--- src/rtl/hslp_seq_ctrl.sv ---
// -----------------------------------------------------------------------------
// hslp_seq_ctrl
//   Forms an 8x8 approximate product by time-sharing one external 4x4
//   sub-multiplier port. The four nibble partial products are issued on
//   successive cycles in the order LL, LH, HL, HH. Each 8-bit result returned
//   by the core is added into a 17-bit accumulator at its weight
//   (<<0, <<4, <<4, <<8).
//
// Parameters
//   CFG_RST    reset value of the core-select register
//              (bit0=LL, bit1=LH, bit2=HL, bit3=HH; 1=ap1 core, 0=ap2 core)
//   ZERO_SKIP  1: steps whose a-nibble or b-nibble is zero are never issued
//   SAT_EN     1: saturate to 16'hFFFF on overflow, 0: keep the low 16 bits
//
// Ports
//   clk, rst_n          clock (rising edge), asynchronous active-low reset
//   in_valid/in_ready   operand handshake, a/b operands
//   cfg_we/cfg_sel      core-select register write
//   pp_a/pp_b/pp_sel    nibble operands and core select to the shared core
//   pp_prod             combinational product from the selected core
//   out_valid/out_ready result handshake, prod is the 16-bit result
//   busy                high whenever the sequencer is not idle
//   dbg_state           current FSM state, for observation only
//
// Handshakes: a transfer happens on a rising edge where valid and ready are
// both high. in_ready is high only in IDLE; once out_valid rises, prod and
// out_valid hold until out_ready is seen high, so operations never overlap.
// -----------------------------------------------------------------------------
module hslp_seq_ctrl #(
  parameter logic [3:0] CFG_RST   = 4'b1000,
  parameter bit         ZERO_SKIP = 1'b1,
  parameter bit         SAT_EN    = 1'b1
) (
  input  logic        clk,
  input  logic        rst_n,
  input  logic        in_valid,
  output logic        in_ready,
  input  logic [7:0]  a,
  input  logic [7:0]  b,
  input  logic        cfg_we,
  input  logic [3:0]  cfg_sel,
  output logic [3:0]  pp_a,
  output logic [3:0]  pp_b,
  output logic        pp_sel,
  input  logic [7:0]  pp_prod,
  output logic        out_valid,
  input  logic        out_ready,
  output logic [15:0] prod,
  output logic        busy,
  output logic [2:0]  dbg_state
);

  typedef enum logic [2:0] {
    ST_IDLE = 3'd0,
    ST_LL   = 3'd1,
    ST_LH   = 3'd2,
    ST_HL   = 3'd3,
    ST_HH   = 3'd4,
    ST_DONE = 3'd5
  } state_t;

  state_t      r_state;
  logic [7:0]  r_a;
  logic [7:0]  r_b;
  logic [3:0]  r_cfg;
  logic [3:0]  r_cfg_sh;
  logic [16:0] r_acc;
  logic        r_in_ready;
  logic        r_out_valid;
  logic [15:0] r_prod;
  logic [3:0]  r_pp_a;
  logic [3:0]  r_pp_b;
  logic        r_pp_sel;
  logic        r_busy;

  state_t      w_next;
  logic        w_accept;
  logic        w_in_step;
  logic        w_next_step;
  logic [1:0]  w_idx;
  logic [1:0]  w_nidx;
  logic [7:0]  w_src_a;
  logic [7:0]  w_src_b;
  logic [3:0]  w_src_cfg;
  logic [16:0] w_weighted;
  logic [16:0] w_acc_next;
  logic [15:0] w_result;

  // Step index: 0=LL, 1=LH, 2=HL, 3=HH. Bit 1 picks the a-nibble,
  // bit 0 picks the b-nibble.
  function automatic logic [3:0] nib_a(input logic [7:0] op, input logic [1:0] idx);
    return idx[1] ? op[7:4] : op[3:0];
  endfunction

  function automatic logic [3:0] nib_b(input logic [7:0] op, input logic [1:0] idx);
    return idx[0] ? op[7:4] : op[3:0];
  endfunction

  function automatic logic step_live(input logic [7:0] op_a, input logic [7:0] op_b,
                                     input logic [1:0] idx);
    return !ZERO_SKIP || ((nib_a(op_a, idx) != 4'd0) && (nib_b(op_b, idx) != 4'd0));
  endfunction

  // First live step with index >= from, or DONE when none remains.
  function automatic state_t pick_next(input logic [7:0] op_a, input logic [7:0] op_b,
                                       input logic [2:0] from);
    state_t nxt;
    logic   found;
    nxt   = ST_DONE;
    found = 1'b0;
    for (int i = 0; i < 4; i++) begin
      if (!found && (i >= int'(from)) && step_live(op_a, op_b, 2'(i))) begin
        nxt   = state_t'(3'(i + 1));
        found = 1'b1;
      end
    end
    return nxt;
  endfunction

  assign w_accept  = in_valid && r_in_ready && (r_state == ST_IDLE);
  assign w_in_step = (r_state == ST_LL) || (r_state == ST_LH) ||
                     (r_state == ST_HL) || (r_state == ST_HH);
  assign w_idx     = 2'(r_state - 3'd1);

  // Operands for the step being entered: live inputs on the accept edge,
  // shadow copies afterwards. The live cfg register (not cfg_sel) is used on
  // accept so a simultaneous cfg write does not leak into this operation.
  assign w_src_a   = (r_state == ST_IDLE) ? a     : r_a;
  assign w_src_b   = (r_state == ST_IDLE) ? b     : r_b;
  assign w_src_cfg = (r_state == ST_IDLE) ? r_cfg : r_cfg_sh;

  always_comb begin
    w_next = r_state;
    case (r_state)
      ST_IDLE: if (w_accept) w_next = pick_next(a, b, 3'd0);
      ST_LL, ST_LH, ST_HL, ST_HH: w_next = pick_next(r_a, r_b, {1'b0, w_idx} + 3'd1);
      ST_DONE: if (out_ready) w_next = ST_IDLE;
      default: w_next = ST_IDLE;
    endcase
  end

  assign w_next_step = (w_next == ST_LL) || (w_next == ST_LH) ||
                       (w_next == ST_HL) || (w_next == ST_HH);
  assign w_nidx      = 2'(w_next - 3'd1);

  always_comb begin
    w_weighted = 17'd0;
    case (w_idx)
      2'd0:       w_weighted = {9'd0, pp_prod};
      2'd1, 2'd2: w_weighted = {5'd0, pp_prod, 4'd0};
      default:    w_weighted = {1'b0, pp_prod, 8'd0};
    endcase
  end

  assign w_acc_next = r_acc + w_weighted;
  assign w_result   = (SAT_EN && w_acc_next[16]) ? 16'hFFFF : w_acc_next[15:0];

  always_ff @(posedge clk or negedge rst_n) begin
    if (!rst_n) begin
      r_state     <= ST_IDLE;
      r_a         <= 8'd0;
      r_b         <= 8'd0;
      r_cfg       <= CFG_RST;
      r_cfg_sh    <= CFG_RST;
      r_acc       <= 17'd0;
      r_in_ready  <= 1'b1;
      r_out_valid <= 1'b0;
      r_prod      <= 16'd0;
      r_pp_a      <= 4'd0;
      r_pp_b      <= 4'd0;
      r_pp_sel    <= 1'b0;
      r_busy      <= 1'b0;
    end else begin
      if (cfg_we) r_cfg <= cfg_sel;

      r_state    <= w_next;
      r_busy     <= (w_next != ST_IDLE);
      r_in_ready <= (w_next == ST_IDLE);

      // Core-port outputs are registered for the state being entered.
      if (w_next_step) begin
        r_pp_a   <= nib_a(w_src_a, w_nidx);
        r_pp_b   <= nib_b(w_src_b, w_nidx);
        r_pp_sel <= w_src_cfg[w_nidx];
      end else begin
        r_pp_a   <= 4'd0;
        r_pp_b   <= 4'd0;
        r_pp_sel <= 1'b0;
      end

      case (r_state)
        ST_IDLE: begin
          if (w_accept) begin
            r_a      <= a;
            r_b      <= b;
            r_cfg_sh <= r_cfg;
            r_acc    <= 17'd0;
            // Every step skipped: result is zero without touching the core.
            if (w_next == ST_DONE) begin
              r_prod      <= 16'd0;
              r_out_valid <= 1'b1;
            end
          end
        end
        ST_LL, ST_LH, ST_HL, ST_HH: begin
          r_acc <= w_acc_next;
          if (w_next == ST_DONE) begin
            r_prod      <= w_result;
            r_out_valid <= 1'b1;
          end
        end
        ST_DONE: begin
          if (out_ready) r_out_valid <= 1'b0;
        end
        default: r_out_valid <= 1'b0;
      endcase
    end
  end

  // w_in_step is kept for readability of the datapath; the accumulator add
  // above is only committed in step states.
  logic w_unused;
  assign w_unused = w_in_step;

  assign in_ready  = r_in_ready;
  assign out_valid = r_out_valid;
  assign prod      = r_prod;
  assign pp_a      = r_pp_a;
  assign pp_b      = r_pp_b;
  assign pp_sel    = r_pp_sel;
  assign busy      = r_busy;
  assign dbg_state = r_state;

endmodule

--- config.mk ---
export PLATFORM = asap7
export DESIGN_NAME = hslp_seq_ctrl
export DESIGN_NICKNAME = d
export VERILOG_FILES = /design/src/rtl/hslp_seq_ctrl.sv
export SDC_FILE = /design/constraint.sdc
export NUM_CORES = 1
export LEC_CHECK = 0
export BUFFER_PORTS_ARGS = -buffer_cell BUFx2_ASAP7_75t_R
export CAP_MARGIN = 20
export CELL_PAD_IN_SITES_DETAIL_PLACEMENT = 0
export CELL_PAD_IN_SITES_GLOBAL_PLACEMENT = 1
export CORE_MARGIN = 1
export CORE_UTILIZATION = 53
export CORNER = TC
export CTS_BUF_LIST = BUFx4_ASAP7_75t_R
export DETAILED_ROUTE_END_ITERATION = 8
export HOLD_SLACK_MARGIN = 5.0
export PLACE_DENSITY = 0.95
export SLEW_MARGIN = 20
export SYNTH_ARGS = -nofsm -noshare
export SYNTH_HDL_FRONTEND = slang
export SYNTH_SLANG_ARGS = --single-unit
--- constraint.sdc ---
# times in ps, capacitances in fF
create_clock -name clk -period 700 [get_ports clk]
set_clock_uncertainty 10 [all_clocks]
set_input_delay 35 -clock clk [delete_from_list [all_inputs] [get_ports clk]]
set_output_delay 35 -clock clk [all_outputs]
set_load 3 [all_outputs]
==> flow_summary.html, run 1 <==
<table>
<tr><th>Metric</th><th>Value</th></tr>
<tr><th colspan="2">Timing</th></tr>
<tr><td>RSZ-0062 raised after global routing</td><td>false</td></tr>
<tr><td>Time the worst path needs with I/O delays and setup</td><td>566 ps</td></tr>
<tr><td>Final setup violating endpoints</td><td>0</td></tr>
<tr><td>Hold violation total from the final report</td><td>0</td></tr>
<tr><td>Highest clock rate</td><td>1770 MHz</td></tr>
<tr><td>Sum of negative setup slack</td><td>0 ps</td></tr>
<tr><td>Slew @ Worst Pin</td><td>229 ps</td></tr>
<tr><td>Worst slew margin relative to its limit</td><td>28.5%</td></tr>
<tr><td>Number of pins with negative max-slew slack in the final report</td><td>0</td></tr>
<tr><td>Final Cycle Share</td><td>80.9%</td></tr>
<tr><td>Post-layout worst setup margin</td><td>134 ps</td></tr>
<tr><th colspan="2">Final layout</th></tr>
<tr><td>Synth-to-layout area growth</td><td>15.6%</td></tr>
<tr><td>Post-route standard cell area excluding fillers</td><td>89.1 sq um</td></tr>
<tr><td>Net count reported at finish</td><td>763</td></tr>
<tr><td># fillers</td><td>736</td></tr>
<tr><td>Share of post-route cells with drive strength above 1</td><td>41.0%</td></tr>
<tr><td>Area occupied by multi-input gates</td><td>43.5 sq um</td></tr>
<tr><td>Register cell area after layout</td><td>27.3 sq um</td></tr>
<tr><td>Final cell count without fillers</td><td>823</td></tr>
<tr><td>Util after Layout</td><td>62.5%</td></tr>
<tr><td>ANT cells</td><td>0</td></tr>
<tr><th colspan="2">Pwr</th></tr>
<tr><td>Internal power of the cells</td><td>658 uW</td></tr>
<tr><td>Share of total power in combinational logic</td><td>70.7%</td></tr>
<tr><td>Share of total power in sequential cells</td><td>22.8%</td></tr>
<tr><td>Share of total power consumed by net switching</td><td>44.8%</td></tr>
<tr><td>Cell area power density</td><td>13400 mW/mm^2</td></tr>
<tr><td>Psw</td><td>534 uW</td></tr>
<tr><td>Worst vdd rail ir drop</td><td>0.00344 V</td></tr>
<tr><td>Clock Power Share</td><td>6.4%</td></tr>
<tr><td>Lkg Pwr</td><td>0.0606 uW</td></tr>
<tr><th colspan="2">Detailed routing</th></tr>
<tr><td>Post-Route WL</td><td>1660 um</td></tr>
<tr><td>Average routed wire per standard cell</td><td>2.01 um</td></tr>
<tr><td>Total routed wire length on the M2 layer</td><td>579 um</td></tr>
<tr><td>Count of unresolved DRC violations after routing</td><td>0</td></tr>
<tr><td>DR vias/cell</td><td>7.26</td></tr>
<tr><td>Router iterations before antenna repair</td><td>4</td></tr>
<tr><td>Routed M4 length</td><td>200 um</td></tr>
<tr><td>Antenna viol nets, final</td><td>0</td></tr>
<tr><td>Routed via count</td><td>5975</td></tr>
<tr><td>Violation count after the first detailed-routing iteration</td><td>154</td></tr>
<tr><td>M3 wire length</td><td>823 um</td></tr>
<tr><th colspan="2">Clock tree</th></tr>
<tr><td>H-tree lvl count</td><td>3</td></tr>
<tr><td>Clock tree sinks</td><td>72</td></tr>
<tr><td>Later-pin clock latency in the skew report</td><td>65 ps</td></tr>
<tr><td>Number of gates resized after CTS</td><td>0</td></tr>
<tr><td>CTS tree</td><td>built</td></tr>
<tr><td>Clock transition at path regs</td><td>25 ps</td></tr>
<tr><td>Clock root buffer master</td><td>BUFx4_ASAP7_75t_R</td></tr>
<tr><td>Maximum clock path buffer count</td><td>2</td></tr>
<tr><td>Total clock buffers created by CTS</td><td>9</td></tr>
<tr><th colspan="2">Setup path</th></tr>
<tr><td>Endpoint kind of the worst setup timing path</td><td>register</td></tr>
<tr><td>Largest fanout on the critical path</td><td>27</td></tr>
<tr><td>Kind of critical path</td><td>register to register</td></tr>
<tr><td>Data arrival time of the critical path</td><td>603 ps</td></tr>
<tr><td>Element type at the critical path start</td><td>register</td></tr>
<tr><td>Required time reported for the critical path endpoint</td><td>737 ps</td></tr>
<tr><th colspan="2">GRT</th></tr>
<tr><td>Total routing resource utilization after global routing</td><td>10.5%</td></tr>
<tr><td>Wire length of the first global-routing pass</td><td>2660 um</td></tr>
<tr><td>Total grt overflow</td><td>0</td></tr>
<tr><td>Via count of the first global-routing pass</td><td>5494</td></tr>
<tr><td>Maximum number of pins on one net before global-route repair</td><td>73</td></tr>
<tr><th colspan="2">Floorplanning</th></tr>
<tr><td>Height of the die</td><td>14.1 um</td></tr>
<tr><td>Die ar.</td><td>198 sq um</td></tr>
<tr><td>Number of core rows</td><td>44</td></tr>
<tr><td>Ports placed on the boundary</td><td>64</td></tr>
<tr><td>Horizontal die dimension</td><td>14.1 um</td></tr>
<tr><td>Core Region</td><td>142 sq um</td></tr>
<tr><td>Starting density of the core</td><td>54.1%</td></tr>
<tr><th colspan="2">Logic synthesis</th></tr>
<tr><td>Proportion of netlist area held by the largest area contributor</td><td>35.4%</td></tr>
<tr><td>Sequential fraction of the synthesis area</td><td>35.4%</td></tr>
<tr><td>Mean area per synthesized cell</td><td>0.134 sq um</td></tr>
<tr><td>Fraction of registers with async set/reset</td><td>100%</td></tr>
<tr><td>Library cell occupying the most area in the post-synthesis netlist</td><td>DFFASRHQNx1_ASAP7_75t_R</td></tr>
<tr><td>Top post-synthesis cells by area</td><td>DFFASRHQNx1_ASAP7_75t_R (35%), AO21x1_ASAP7_75t_R (6.4%), XNOR2x2_ASAP7_75t_R (6.2%), AND2x2_ASAP7_75t_R (5.3%), OA21x2_ASAP7_75t_R (4.2%)</td></tr>
<tr><td>Synth warnings</td><td>1</td></tr>
<tr><td>Post-Synthesis Cells</td><td>576</td></tr>
<tr><td>Total of flip-flops plus latches after synthesis</td><td>72</td></tr>
<tr><td>Total standard cell area after synthesis</td><td>77.1 sq um</td></tr>
<tr><td>Distinct cell type count after synthesis</td><td>45</td></tr>
<tr><td>Prevailing post-synth register cell</td><td>DFFASRHQNx1_ASAP7_75t_R</td></tr>
<tr><th colspan="2">Outcome</th></tr>
<tr><td>Result of the run</td><td>complete, no violations</td></tr>
<tr><th colspan="2">Placed design</th></tr>
<tr><td>Global placer's final weighted congestion</td><td>0.559</td></tr>
<tr><td>Placement-stage cell area</td><td>84.7 sq um</td></tr>
<tr><td>PortBufs</td><td>63</td></tr>
<tr><td>Worst setup timing slack at the placement stage</td><td>144 ps</td></tr>
<tr><td>Inst Count DP</td><td>768</td></tr>
<tr><td>Detailed Place HPWL</td><td>1230 um</td></tr>
<tr><th colspan="2">Hold path</th></tr>
<tr><td>Worst hold-check path type</td><td>input port to async pin</td></tr>
<tr><th colspan="2">Run</th></tr>
<tr><td>Max capacitance violation total</td><td>0</td></tr>
</table>
-- sequential cells by signal, indices dropped and copies added (netlist names) --
signal and flops:
r_b 8, pp_b 4, r_cfg_sh 4, prod 16, r_cfg 4, r_a 8, dbg_state 3, out_valid 1
r_acc 17, busy 1, pp_a 4, pp_sel 1, in_ready 1
-- cells by family (layout without fill, tap and decap cells) --
logic type | Yosys count | count (layout) | synth area share (%)
XOR/XNOR | 32 | 32 | 6.66
adder cells (fa/ha/maj) | 7 | 7 | 1.19
other | 1 | 72 | 0.0568
AO/OA/AOI/OAI | 185 | 185 | 28.4
buffers and inverters | 108 | 196 | 8.02
flip-flops | 72 | 72 | 35.4
AND/OR/NAND/NOR | 171 | 171 | 20.2
-- power groups by stage --
stage / Combinational [uW] / Clock, uW / Sequential, uW
3_3_place_gp: 825 / 0 / 274
3_5_place_dp: 833 / 0 / 275
6_report: 843 / 76.8 / 272
2_1_floorplan: 769 / 0 / 256
5_1_grt: 879 / 81.5 / 275
4_1_cts: 839 / 77.2 / 271
-- final timing paths --
check | startpoint | to | slack (ps) | depth (start not counted)
max in group asynchronous | rst_n | in_ready | 582 | 2
worst max-delay path | dbg_state[1] | prod[12] | 134 | 9
min in group clk | b[6] | r_b[6] | 15 | 4
worst min register to register | r_cfg_sh[0] | r_cfg_sh[0] | 47 | 1
worst max register to register | dbg_state[1] | prod[12] | 134 | 9
worst min-delay path | rst_n | r_cfg_sh[1] | 11 | 2
-- critical path: stages, from the launching register on --
cell and delay, ps:
DFFASRHQNx1_ASAP7_75t_R 135, AND3x1_ASAP7_75t_R 70, AND3x1_ASAP7_75t_R 36, BUFx3_ASAP7_75t_R 42, OA21x2_ASAP7_75t_R 33, AOI21x1_ASAP7_75t_R 29, AND2x2_ASAP7_75t_R 36, NOR2x1_ASAP7_75t_R 63
NAND3x1_ASAP7_75t_R 54, OA22x2_ASAP7_75t_R 31
-- layout by cell type, fill, tap and decap left out, types with 3 or more instances in the layout --
cell type	Yosys	final
OA21x2_ASAP7_75t_R	32	32
BUFx4_ASAP7_75t_R	0	11
AO21x2_ASAP7_75t_R	3	3
AND2x2_ASAP7_75t_R	47	47
OR3x1_ASAP7_75t_R	15	15
DFFASRHQNx1_ASAP7_75t_R	72	72
AND4x1_ASAP7_75t_R	11	11
AOI22x1_ASAP7_75t_R	4	4
AOI211x1_ASAP7_75t_R	3	3
AND3x1_ASAP7_75t_R	25	25
AO21x1_ASAP7_75t_R	56	56
AO32x1_ASAP7_75t_R	5	5
XNOR2x2_ASAP7_75t_R	30	30
OAI21x1_ASAP7_75t_R	13	13
BUFx2_ASAP7_75t_R	24	102
MAJx2_ASAP7_75t_R	7	7
OR4x1_ASAP7_75t_R	6	6
TIEHIx1_ASAP7_75t_R	1	72
NOR2x1_ASAP7_75t_R	23	23
OAI22x1_ASAP7_75t_R	8	8
AO22x1_ASAP7_75t_R	3	3
INVx1_ASAP7_75t_R	74	74
OA31x2_ASAP7_75t_R	6	6
AOI221x1_ASAP7_75t_R	5	5
OR2x2_ASAP7_75t_R	12	12
AOI21x1_ASAP7_75t_R	9	9
OA22x2_ASAP7_75t_R	12	12
NAND2x1_ASAP7_75t_R	25	25
OA211x2_ASAP7_75t_R	18	18
-- timing repair --
item | in CTS | in global routing
endpoints found under the hold margin | 21 | 1
setup buffers | 0 | 0
hold buffers | 38 | 1
-- cell type report --
cell class | instances | share of cell area [%]
Clock buffer | 11 | 1.26
Clock inverter | 5 | 0.442
Inverter | 76 | 3.80
Multi-Input combinational cell | 395 | 48.9
Sequential cell | 72 | 30.6
Tap cell | 88 | 2.88
Tie cell | 72 | 3.54
Timing Repair Buffer | 104 | 8.55
-- routing by layer --
metal	part of all wire, %	up-vias	track usage, %
M3	50	460	21.3
M2	35	3247	24.3
M7	0	-	0
M5	3.2	0	3.36
M6	0	0	0
M4	12	50	2.53
M1	-	2218	-
-- Yosys cell counts (2+ instances only) --
library cell	count
AOI21x1_ASAP7_75t_R	9
OR4x1_ASAP7_75t_R	6
OA22x2_ASAP7_75t_R	12
AOI211x1_ASAP7_75t_R	3
BUFx3_ASAP7_75t_R	4
AO211x2_ASAP7_75t_R	2
DFFASRHQNx1_ASAP7_75t_R	72
OA31x2_ASAP7_75t_R	6
AND3x1_ASAP7_75t_R	25
OR3x1_ASAP7_75t_R	15
AO22x1_ASAP7_75t_R	3
BUFx6f_ASAP7_75t_R	3
AND2x2_ASAP7_75t_R	47
OR2x2_ASAP7_75t_R	12
AO22x2_ASAP7_75t_R	2
BUFx2_ASAP7_75t_R	24
OA21x2_ASAP7_75t_R	32
MAJx2_ASAP7_75t_R	7
AOI221x1_ASAP7_75t_R	5
AO221x1_ASAP7_75t_R	2
AO21x2_ASAP7_75t_R	3
AO32x1_ASAP7_75t_R	5
AND2x4_ASAP7_75t_R	2
NOR2x1_ASAP7_75t_R	23
NAND2x1_ASAP7_75t_R	25
XOR2x2_ASAP7_75t_R	2
AOI22x1_ASAP7_75t_R	4
OAI21x1_ASAP7_75t_R	13
AO21x1_ASAP7_75t_R	56
INVx1_ASAP7_75t_R	74
OA211x2_ASAP7_75t_R	18
AND4x1_ASAP7_75t_R	11
XNOR2x2_ASAP7_75t_R	30
OAI22x1_ASAP7_75t_R	8
-- through the flow --
stage          power (uW)  hold WS [ps]
5_1_grt              1240          11.1
3_3_place_gp         1100          47.6
6_report             1190          11.4
4_1_cts              1190          5.27
3_5_place_dp         1110          47.5
2_1_floorplan        1030         -1.67
Power figures use the tool's default switching activity.
==> run 2, diff against run 1 <==
CORE_UTILIZATION = 49   (was 53)
PLACE_DENSITY = 0.91   (was 0.95)
clock period = 550 ps   (was 700 ps; I/O delays follow)
==> flow_summary.html, run 2 (synthesis results as in run 1) <==
<table>
<tr><th>Metric</th><th>Value</th></tr>
<tr><th colspan="2">Pwr</th></tr>
<tr><td>Cell area power density</td><td>16900 mW/mm^2 (+27%)</td></tr>
<tr><td>Lkg Pwr</td><td>0.0614 uW (+1.4%)</td></tr>
<tr><td>Worst vdd rail ir drop</td><td>0.00595 V (+73%)</td></tr>
<tr><td>Total power after layout</td><td>1520 uW (+28%)</td></tr>
<tr><th colspan="2">Clock tree</th></tr>
<tr><td>Setup Fix Bufs, Post-CTS</td><td>0 (unchanged)</td></tr>
<tr><td>Clock tree sinks</td><td>72 (unchanged)</td></tr>
<tr><td>Later-pin clock latency in the skew report</td><td>64 ps (about the same)</td></tr>
<tr><td>Total clock buffers created by CTS</td><td>9 (unchanged)</td></tr>
<tr><td>CTS tree</td><td>built</td></tr>
<tr><td>Maximum clock path buffer count</td><td>2 (unchanged)</td></tr>
<tr><td>H-tree lvl count</td><td>3 (unchanged)</td></tr>
<tr><td>Clock root buffer master</td><td>BUFx4_ASAP7_75t_R</td></tr>
<tr><td>Clock transition at path regs</td><td>25 ps (about the same)</td></tr>
<tr><th colspan="2">Floorplanning</th></tr>
<tr><td>Horizontal die dimension</td><td>14.5 um (+3.4%)</td></tr>
<tr><td>Core Region</td><td>155 sq um (+8.8%)</td></tr>
<tr><td>Ports placed on the boundary</td><td>64 (unchanged)</td></tr>
<tr><td>Die ar.</td><td>211 sq um (+7.0%)</td></tr>
<tr><td>Number of core rows</td><td>46 (+4.5%)</td></tr>
<tr><td>Height of the die</td><td>14.5 um (+3.4%)</td></tr>
<tr><td>Starting density of the core</td><td>49.7% (-4.4 points)</td></tr>
<tr><th colspan="2">Setup path</th></tr>
<tr><td>Launch point of the critical path</td><td>dbg_state[2]</td></tr>
<tr><td>Element type at the critical path start</td><td>register</td></tr>
<tr><td>Data arrival time of the critical path</td><td>557 ps (-47 ps)</td></tr>
<tr><td>Peak per-stage delay on the critical path</td><td>99 ps (-37 ps)</td></tr>
<tr><td>Critical Path Most Common Cell</td><td>AND3x1_ASAP7_75t_R</td></tr>
<tr><td>Cell family with the largest share of critical-path delay</td><td>simple AND/OR/NAND/NOR gates</td></tr>
<tr><td>Endpoint kind of the worst setup timing path</td><td>register</td></tr>
<tr><td>Kind of critical path</td><td>register to register</td></tr>
<tr><td>Largest fanout on the critical path</td><td>14 (-48%)</td></tr>
<tr><td>Cell with the largest stage delay on the worst path</td><td>AOI221x1_ASAP7_75t_R</td></tr>
<tr><td>Buffers &amp; Inverters on Critical Path</td><td>1 (unchanged)</td></tr>
<tr><td>Critical path, cell by cell</td><td>AND3x1 &gt; AND3x1 &gt; AOI221x1 &gt; INVx1 &gt; AO22x1 &gt; OR3x1 &gt; AND4x1 &gt; NOR2x1</td></tr>
<tr><td>Reg2Reg Launch Point</td><td>dbg_state[2]</td></tr>
<tr><td>Required time reported for the critical path endpoint</td><td>601 ps (-136 ps)</td></tr>
<tr><th colspan="2">Timing</th></tr>
<tr><td>Slew @ Worst Pin</td><td>157 ps (-72.0 ps)</td></tr>
<tr><td>Final Cycle Share</td><td>91.9% (+11 points)</td></tr>
<tr><td>Worst slew margin relative to its limit</td><td>51.0% (+23 points)</td></tr>
<tr><td>Number of pins with negative max-slew slack in the final report</td><td>0 (unchanged)</td></tr>
<tr><td>RSZ-0062 raised after global routing</td><td>false</td></tr>
<tr><td>Sum of negative setup slack</td><td>0 ps (unchanged)</td></tr>
<tr><td>Hold violation total from the final report</td><td>0 (unchanged)</td></tr>
<tr><td>Time the worst path needs with I/O delays and setup</td><td>506 ps (-60.4 ps)</td></tr>
<tr><td>Highest clock rate</td><td>1980 MHz (+12%)</td></tr>
<tr><td>Final setup violating endpoints</td><td>0 (unchanged)</td></tr>
<tr><th colspan="2">Placed design</th></tr>
<tr><td>Inst Count DP</td><td>776 (+1.0%)</td></tr>
<tr><td>Global placer's final weighted congestion</td><td>0.561 (+0.41%)</td></tr>
<tr><td>Placement-stage cell area</td><td>85.2 sq um (+0.62%)</td></tr>
<tr><td>Detailed Place HPWL</td><td>1260 um (+2.5%)</td></tr>
<tr><td>PortBufs</td><td>63 (unchanged)</td></tr>
<tr><th colspan="2">Detailed routing</th></tr>
<tr><td>DR vias/cell</td><td>7.21 (-0.73%)</td></tr>
<tr><td>Antenna viol nets, final</td><td>0 (unchanged)</td></tr>
<tr><td>Violation count after the first detailed-routing iteration</td><td>150 (-2.6%)</td></tr>
<tr><td>Count of unresolved DRC violations after routing</td><td>0 (unchanged)</td></tr>
<tr><td>Router iterations before antenna repair</td><td>4 (unchanged)</td></tr>
<tr><td>Routed via count</td><td>6018 (+0.72%)</td></tr>
<tr><td>Average routed wire per standard cell</td><td>2.03 um (+0.94%)</td></tr>
<tr><td>Post-Route WL</td><td>1700 um (+2.4%)</td></tr>
<tr><th colspan="2">Final layout</th></tr>
<tr><td>Util after Layout</td><td>58.0% (-4.5 points)</td></tr>
<tr><td>ANT cells</td><td>0 (unchanged)</td></tr>
<tr><td>Synth-to-layout area growth</td><td>16.6%</td></tr>
<tr><td>Most flop-heavy register</td><td>r_acc</td></tr>
<tr><td>Leading cell types in the layout, fill and taps excluded</td><td>BUFx2_ASAP7_75t_R (106), INVx1_ASAP7_75t_R (74), DFFASRHQNx1_ASAP7_75t_R (72), TIEHIx1_ASAP7_75t_R (72), AO21x1_ASAP7_75t_R (56)</td></tr>
<tr><td>Share of post-route cells with drive strength above 1</td><td>41.6% (+0.64 points)</td></tr>
<tr><td>Net count reported at finish</td><td>771 (+1.0%)</td></tr>
<tr><td>Post-route standard cell area excluding fillers</td><td>89.8 sq um (+0.88%)</td></tr>
<tr><td>Most common library cell in the layout ignoring fill and taps</td><td>BUFx2_ASAP7_75t_R</td></tr>
<tr><td>Final cell count without fillers</td><td>835 (+1.5%)</td></tr>
<tr><td>Largest register FFs</td><td>17 (unchanged)</td></tr>
<tr><th colspan="2">Outcome</th></tr>
<tr><td>Result of the run</td><td>complete, no violations</td></tr>
<tr><th colspan="2">GRT</th></tr>
<tr><td>Maximum number of pins on one net before global-route repair</td><td>34 (-53%)</td></tr>
<tr><td>Wire length of the first global-routing pass</td><td>2720 um (+2.3%)</td></tr>
<tr><td>Via count of the first global-routing pass</td><td>5574 (+1.5%)</td></tr>
<tr><td>Total grt overflow</td><td>0 (unchanged)</td></tr>
<tr><td>Total routing resource utilization after global routing</td><td>9.95% (-0.58 points)</td></tr>
<tr><th colspan="2">Hold path</th></tr>
<tr><td>Worst Min Path Start</td><td>b[4]</td></tr>
<tr><td>Worst hold-check path type</td><td>input port to register</td></tr>
<tr><th colspan="2">Run</th></tr>
<tr><td>Max capacitance violation total</td><td>0 (unchanged)</td></tr>
</table>
-- run 2: repair_timing --
item	CTS	global route
resized for setup	0	0
hold endpoints to repair	60	0
hold buffers	43	0
-- run 2: metrics by stage --
step	hold WS, ps	setup slack (ps)
floorplan	-9.17	122
global placement	41.3	57.7
detailed placement	41.4	47.8
CTS	6.30	46.0
global route	5.37	20.7
finish	9.02	44.4
-- run 2: worst min-delay path, stage by stage --
cell and delay, ps:
BUFx2_ASAP7_75t_R 15, BUFx2_ASAP7_75t_R 20, AND2x2_ASAP7_75t_R 20, AO21x1_ASAP7_75t_R 17
-- run 2: report_power, final --
group | internal (uW) | switching, uW | leakage [uW]
sequential | 272 | 63.8 | 0.0126
clock | 37.2 | 59.1 | 0.00171
combinational | 530 | 560 | 0.0472
-- run 2: per-layer routing --
metal / wire, um / GRT usage (%) / vias to the layer above
M7: 0 / 0 / -
M3: 859 / 20.6 / 406
M1: - / - / 2234
M2: 619 / 22.8 / 3322
M4: 167 / 2.27 / 56
M5: 49 / 2.70 / 0
M6: 0 / 0 / 0
-- run 2: path summary, 6_finish.rpt --
path / cells after the start / slack, ps / endpoint
min in group asynchronous: 4 / 10 / prod[5]
setup reg to reg: 8 / 44 / pp_sel
hold / removal: 4 / 9 / r_b[4]
max in group asynchronous: 5 / 410 / in_ready
hold reg to reg: 1 / 47 / r_cfg_sh[1]
setup / recovery: 8 / 44 / pp_sel
-- run 2: area by class of cell --
cell class	count	area, sq um
clock buffers	10	1.02
well taps	92	2.68
tie cells	72	3.15
flip-flops and latches	72	27.3
fillers	806	65.1
multi-input cells	395	43.5
repair buffers	112	8.31
inverters	76	3.38
clock inverters	6	0.467
==> run 3, diff against run 2 <==
ABC_AREA = 1   (was not set)
CORE_UTILIZATION = 40   (was 49)
PLACE_DENSITY = 0.79   (was 0.91)
==> flow_summary.html, run 3 <==
<table>
<tr><th>Metric</th><th>Value</th></tr>
<tr><th colspan="2">Outcome</th></tr>
<tr><td>Result of the run</td><td>complete, no violations</td></tr>
<tr><th colspan="2">Final layout</th></tr>
<tr><td>Register cell area after layout</td><td>27.3 sq um (unchanged)</td></tr>
<tr><td>Net count reported at finish</td><td>833 (+8.0%)</td></tr>
<tr><td>Most common library cell in the layout ignoring fill and taps</td><td>BUFx2_ASAP7_75t_R</td></tr>
<tr><td># fillers</td><td>968 (+20%)</td></tr>
<tr><td>Synth-to-layout area growth</td><td>20.7%</td></tr>
<tr><td>Most flop-heavy register</td><td>r_acc</td></tr>
<tr><td>Largest register FFs</td><td>17 (unchanged)</td></tr>
<tr><td>Area occupied by multi-input gates</td><td>40.4 sq um (-7.3%)</td></tr>
<tr><td>ANT cells</td><td>0 (unchanged)</td></tr>
<tr><td>Final cell count without fillers</td><td>905 (+8.4%)</td></tr>
<tr><td>Leading cell types in the layout, fill and taps excluded</td><td>BUFx2_ASAP7_75t_R (120), INVx1_ASAP7_75t_R (118), NOR2x1_ASAP7_75t_R (79)</td></tr>
<tr><td>Share of post-route cells with drive strength above 1</td><td>28.0% (-14 points)</td></tr>
<tr><td>Post-route standard cell area excluding fillers</td><td>90.7 sq um (+0.97%)</td></tr>
<tr><th colspan="2">Hold path</th></tr>
<tr><td>Worst Min Path Start</td><td>a[6]</td></tr>
<tr><td>Worst hold-check path type</td><td>input port to register</td></tr>
<tr><td>Worst hold endpoint</td><td>r_a[6]</td></tr>
<tr><td>Number of instances on the worst hold path</td><td>4 (unchanged)</td></tr>
<tr><th colspan="2">Placed design</th></tr>
<tr><td>PortBufs</td><td>63 (unchanged)</td></tr>
<tr><td>Inst Count DP</td><td>826 (+6.4%)</td></tr>
<tr><td>Placement-stage cell area</td><td>84.6 sq um (-0.77%)</td></tr>
<tr><td>Global placer's final weighted congestion</td><td>0.583 (+4.0%)</td></tr>
<tr><td>Detailed Place HPWL</td><td>1240 um (-1.8%)</td></tr>
<tr><th colspan="2">GRT</th></tr>
<tr><td>Total grt overflow</td><td>0 (unchanged)</td></tr>
<tr><td>Via count of the first global-routing pass</td><td>5338 (-4.2%)</td></tr>
<tr><td>Total routing resource utilization after global routing</td><td>7.94% (-2.0 points)</td></tr>
<tr><td>Wire length of the first global-routing pass</td><td>2510 um (-7.8%)</td></tr>
<tr><td>Maximum number of pins on one net before global-route repair</td><td>39 (+15%)</td></tr>
<tr><th colspan="2">Floorplanning</th></tr>
<tr><td>Number of core rows</td><td>50 (+8.7%)</td></tr>
<tr><td>Core Region</td><td>184 sq um (+19%)</td></tr>
<tr><td>Starting density of the core</td><td>40.8% (-9.0 points)</td></tr>
<tr><td>Horizontal die dimension</td><td>15.7 um (+8.0%)</td></tr>
<tr><td>Height of the die</td><td>15.7 um (+8.0%)</td></tr>
<tr><td>Ports placed on the boundary</td><td>64 (unchanged)</td></tr>
<tr><td>Die ar.</td><td>247 sq um (+17%)</td></tr>
<tr><th colspan="2">Clock tree</th></tr>
<tr><td>H-tree lvl count</td><td>3 (unchanged)</td></tr>
<tr><td>Maximum clock path buffer count</td><td>2 (unchanged)</td></tr>
<tr><td>CTS tree</td><td>built</td></tr>
<tr><td>Later-pin clock latency in the skew report</td><td>65 ps (about the same)</td></tr>
<tr><td>Clock root buffer master</td><td>BUFx4_ASAP7_75t_R</td></tr>
<tr><td>Clock tree sinks</td><td>72 (unchanged)</td></tr>
<tr><td>Total clock buffers created by CTS</td><td>9 (unchanged)</td></tr>
<tr><td>Number of gates resized after CTS</td><td>0 (unchanged)</td></tr>
<tr><td>Clock transition at path regs</td><td>24 ps (about the same)</td></tr>
<tr><th colspan="2">Setup path</th></tr>
<tr><td>Reg-to-Reg End</td><td>prod[12]</td></tr>
<tr><td>Slack of the worst reg-to-reg path</td><td>39 ps (-5 ps)</td></tr>
<tr><td>Data arrival time of the critical path</td><td>547 ps (-9 ps)</td></tr>
<tr><td>Endpoint kind of the worst setup timing path</td><td>register</td></tr>
<tr><td>Largest fanout on the critical path</td><td>22 (+8)</td></tr>
<tr><td>Kind of critical path</td><td>register to register</td></tr>
<tr><td>Element type at the critical path start</td><td>register</td></tr>
<tr><td>Required time reported for the critical path endpoint</td><td>587 ps (-14 ps)</td></tr>
<tr><td>Number of cells on the worst reg-to-reg path</td><td>12 (+4)</td></tr>
<tr><td>Reg2Reg Launch Point</td><td>dbg_state[0]</td></tr>
<tr><th colspan="2">Logic synthesis</th></tr>
<tr><td>Proportion of netlist area held by the largest area contributor</td><td>36.3% (+0.89 points)</td></tr>
<tr><td>Post-Synthesis Cells</td><td>603 (+4.7%)</td></tr>
<tr><td>Fraction of registers with async set/reset</td><td>100% (unchanged)</td></tr>
<tr><td>Mean area per synthesized cell</td><td>0.125 sq um (-6.8%)</td></tr>
<tr><td>Library cell occupying the most area in the post-synthesis netlist</td><td>DFFASRHQNx1_ASAP7_75t_R</td></tr>
<tr><td>Dominant cell by count in the synthesized netlist</td><td>INVx1_ASAP7_75t_R</td></tr>
<tr><td>Prevailing post-synth register cell</td><td>DFFASRHQNx1_ASAP7_75t_R</td></tr>
<tr><td>Most frequent cells after synthesis</td><td>INVx1_ASAP7_75t_R (118), NOR2x1_ASAP7_75t_R (79), DFFASRHQNx1_ASAP7_75t_R (72)</td></tr>
<tr><td>Total standard cell area after synthesis</td><td>75.2 sq um (-2.4%)</td></tr>
<tr><td>Synth warnings</td><td>1 (unchanged)</td></tr>
<tr><td>Sequential fraction of the synthesis area</td><td>36.3% (+0.89 points)</td></tr>
<tr><td>Top post-synthesis cells by area</td><td>DFFASRHQNx1_ASAP7_75t_R (36%), NOR2x1_ASAP7_75t_R (9.2%), OAI21x1_ASAP7_75t_R (7.4%), AOI21x1_ASAP7_75t_R (7.0%), INVx1_ASAP7_75t_R (6.9%)</td></tr>
<tr><td>Distinct cell type count after synthesis</td><td>36 (-20%)</td></tr>
<tr><td>Total of flip-flops plus latches after synthesis</td><td>72 (unchanged)</td></tr>
<tr><th colspan="2">Pwr</th></tr>
<tr><td>Internal power of the cells</td><td>687 uW (-18%)</td></tr>
<tr><td>Cell area power density</td><td>15300 mW/mm^2 (-9.9%)</td></tr>
<tr><td>Total power after layout</td><td>1380 uW (-9.0%)</td></tr>
<tr><td>Lkg Pwr</td><td>0.0588 uW (-4.2%)</td></tr>
<tr><td>Psw</td><td>698 uW (+2.1%)</td></tr>
<tr><td>Share of total power consumed by net switching</td><td>50.4% (+5.5 points)</td></tr>
<tr><td>Share of total power in sequential cells</td><td>24.1% (+2.0 points)</td></tr>
<tr><td>Worst vdd rail ir drop</td><td>0.00354 V (-40%)</td></tr>
<tr><td>Share of total power in combinational logic</td><td>69.1% (-2.5 points)</td></tr>
<tr><td>Clock Power Share</td><td>6.8% (+0.5 points)</td></tr>
<tr><th colspan="2">Detailed routing</th></tr>
<tr><td>Total routed wire length on the M2 layer</td><td>611 um (-1.3%)</td></tr>
<tr><td>Routed via count</td><td>5583 (-7.2%)</td></tr>
<tr><td>Average routed wire per standard cell</td><td>1.73 um (-15%)</td></tr>
<tr><td>Post-Route WL</td><td>1570 um (-7.4%)</td></tr>
<tr><td>M3 wire length</td><td>797 um (-7.2%)</td></tr>
<tr><td>Router iterations before antenna repair</td><td>2 (-2)</td></tr>
<tr><td>Count of unresolved DRC violations after routing</td><td>0 (unchanged)</td></tr>
<tr><td>Top Metal Used</td><td>M5</td></tr>
<tr><td>Violation count after the first detailed-routing iteration</td><td>67 (-55%)</td></tr>
<tr><td>Antenna viol nets, final</td><td>0 (unchanged)</td></tr>
<tr><td>Routed M4 length</td><td>116 um (-31%)</td></tr>
<tr><td>DR vias/cell</td><td>6.17 (-14%)</td></tr>
<tr><th colspan="2">Timing</th></tr>
<tr><td>Number of pins with negative max-slew slack in the final report</td><td>0 (unchanged)</td></tr>
<tr><td>Hold violation total from the final report</td><td>0 (unchanged)</td></tr>
<tr><td>Sum of negative setup slack</td><td>0 ps (unchanged)</td></tr>
<tr><td>Highest clock rate</td><td>1960 MHz (-0.98%)</td></tr>
<tr><td>RSZ-0062 raised after global routing</td><td>false</td></tr>
<tr><td>Time the worst path needs with I/O delays and setup</td><td>511 ps (+5.00 ps)</td></tr>
<tr><td>Final setup violating endpoints</td><td>0 (unchanged)</td></tr>
<tr><td>Final Cycle Share</td><td>92.8% (+0.91 points)</td></tr>
<tr><td>Worst slew margin relative to its limit</td><td>50.6% (-0.38 points)</td></tr>
<tr><td>Slew @ Worst Pin</td><td>158 ps (+1.20 ps)</td></tr>
<tr><th colspan="2">Run</th></tr>
<tr><td>Max capacitance violation total</td><td>0 (unchanged)</td></tr>
</table>
## run 3: per-layer routing
metal | vias to the layer above | global-route usage, %
M7 | - | 0
M6 | 0 | 0
M5 | 0 | 2.05
M4 | 45 | 2.23
M3 | 272 | 16.6
M2 | 3056 | 17.6
M1 | 2210 | -
## run 3: what timing repair did
item | in CTS | in global routing
setup endpoints to repair | 0 | 9
hold buffers | 51 | 6
endpoints found under the hold margin | 63 | 6
setup buffers | 0 | 6
## run 3: through the flow
stage                     hold WS [ps]  worst slack [ps]  util, %
after global placement            41.2              29.2     45.8
after global routing              5.18              18.8     49.2
after detailed placement          41.3              8.77     45.8
final                             9.05              39.4     49.2
after floorplan                  -9.17               155        -
after CTS                         6.48              10.5     48.7
## run 3: how the worst max path moves through the flow
stage | start | to | slack [ps] | cells past startpoint
finish | dbg_state[0] | prod[12] | 39 | 12
detailed placement | dbg_state[1] | prod[11] | 9 | 12
floorplan | dbg_state[1] | prod[10] | 155 | 14
global route | dbg_state[0] | prod[12] | 19 | 12
CTS | dbg_state[1] | prod[15] | 10 | 12
global placement | dbg_state[1] | prod[10] | 29 | 11
## run 3: worst max-delay path: stages (launching register included)
cell and delay (ps):
DFFASRHQNx1_ASAP7_75t_R 81, AND2x4_ASAP7_75t_R 34, NAND2x2_ASAP7_75t_R 12, INVx3_ASAP7_75t_R 33, NOR2x2_ASAP7_75t_R 56, NAND2x1_ASAP7_75t_R 41
AOI21x1_ASAP7_75t_R 18, NOR2x1_ASAP7_75t_R 18, AOI21x1_ASAP7_75t_R 22, NAND2x2_ASAP7_75t_R 44, AOI21x1_ASAP7_75t_R 55, BUFx6f_ASAP7_75t_R 41
AOI21x1_ASAP7_75t_R 15
## run 3: power groups by stage
stage	clock [uW]	sequential (uW)	combinational, uW
floorplan	0	327	839
global placement	0	343	920
detailed placement	0	344	935
CTS	96.6	339	943
global route	102	339	1000
finish	94.5	334	956
## run 3: area by class of cell
class,instances,share of cell area (%)
clock buffer,10,1.13
clock inverter,6,0.498
inverter,123,6.08
multi-input combinational,389,44.5
sequential,72,30.1
tap,100,3.21
tie,72,3.47
timing repair buffer,133,11.0
## run 3: cell families after synthesis
group / count (synthesis) / share of synthesized area [%]
AOI/OAI and AO/OA: 164 / 23.8
xor gates and xnor gates: 17 / 3.65
adders and majority gates: 1 / 0.175
buffers and inverters: 141 / 9.93
DFF: 72 / 36.3
other: 1 / 0.0582
and+or+nand+nor: 207 / 26.1
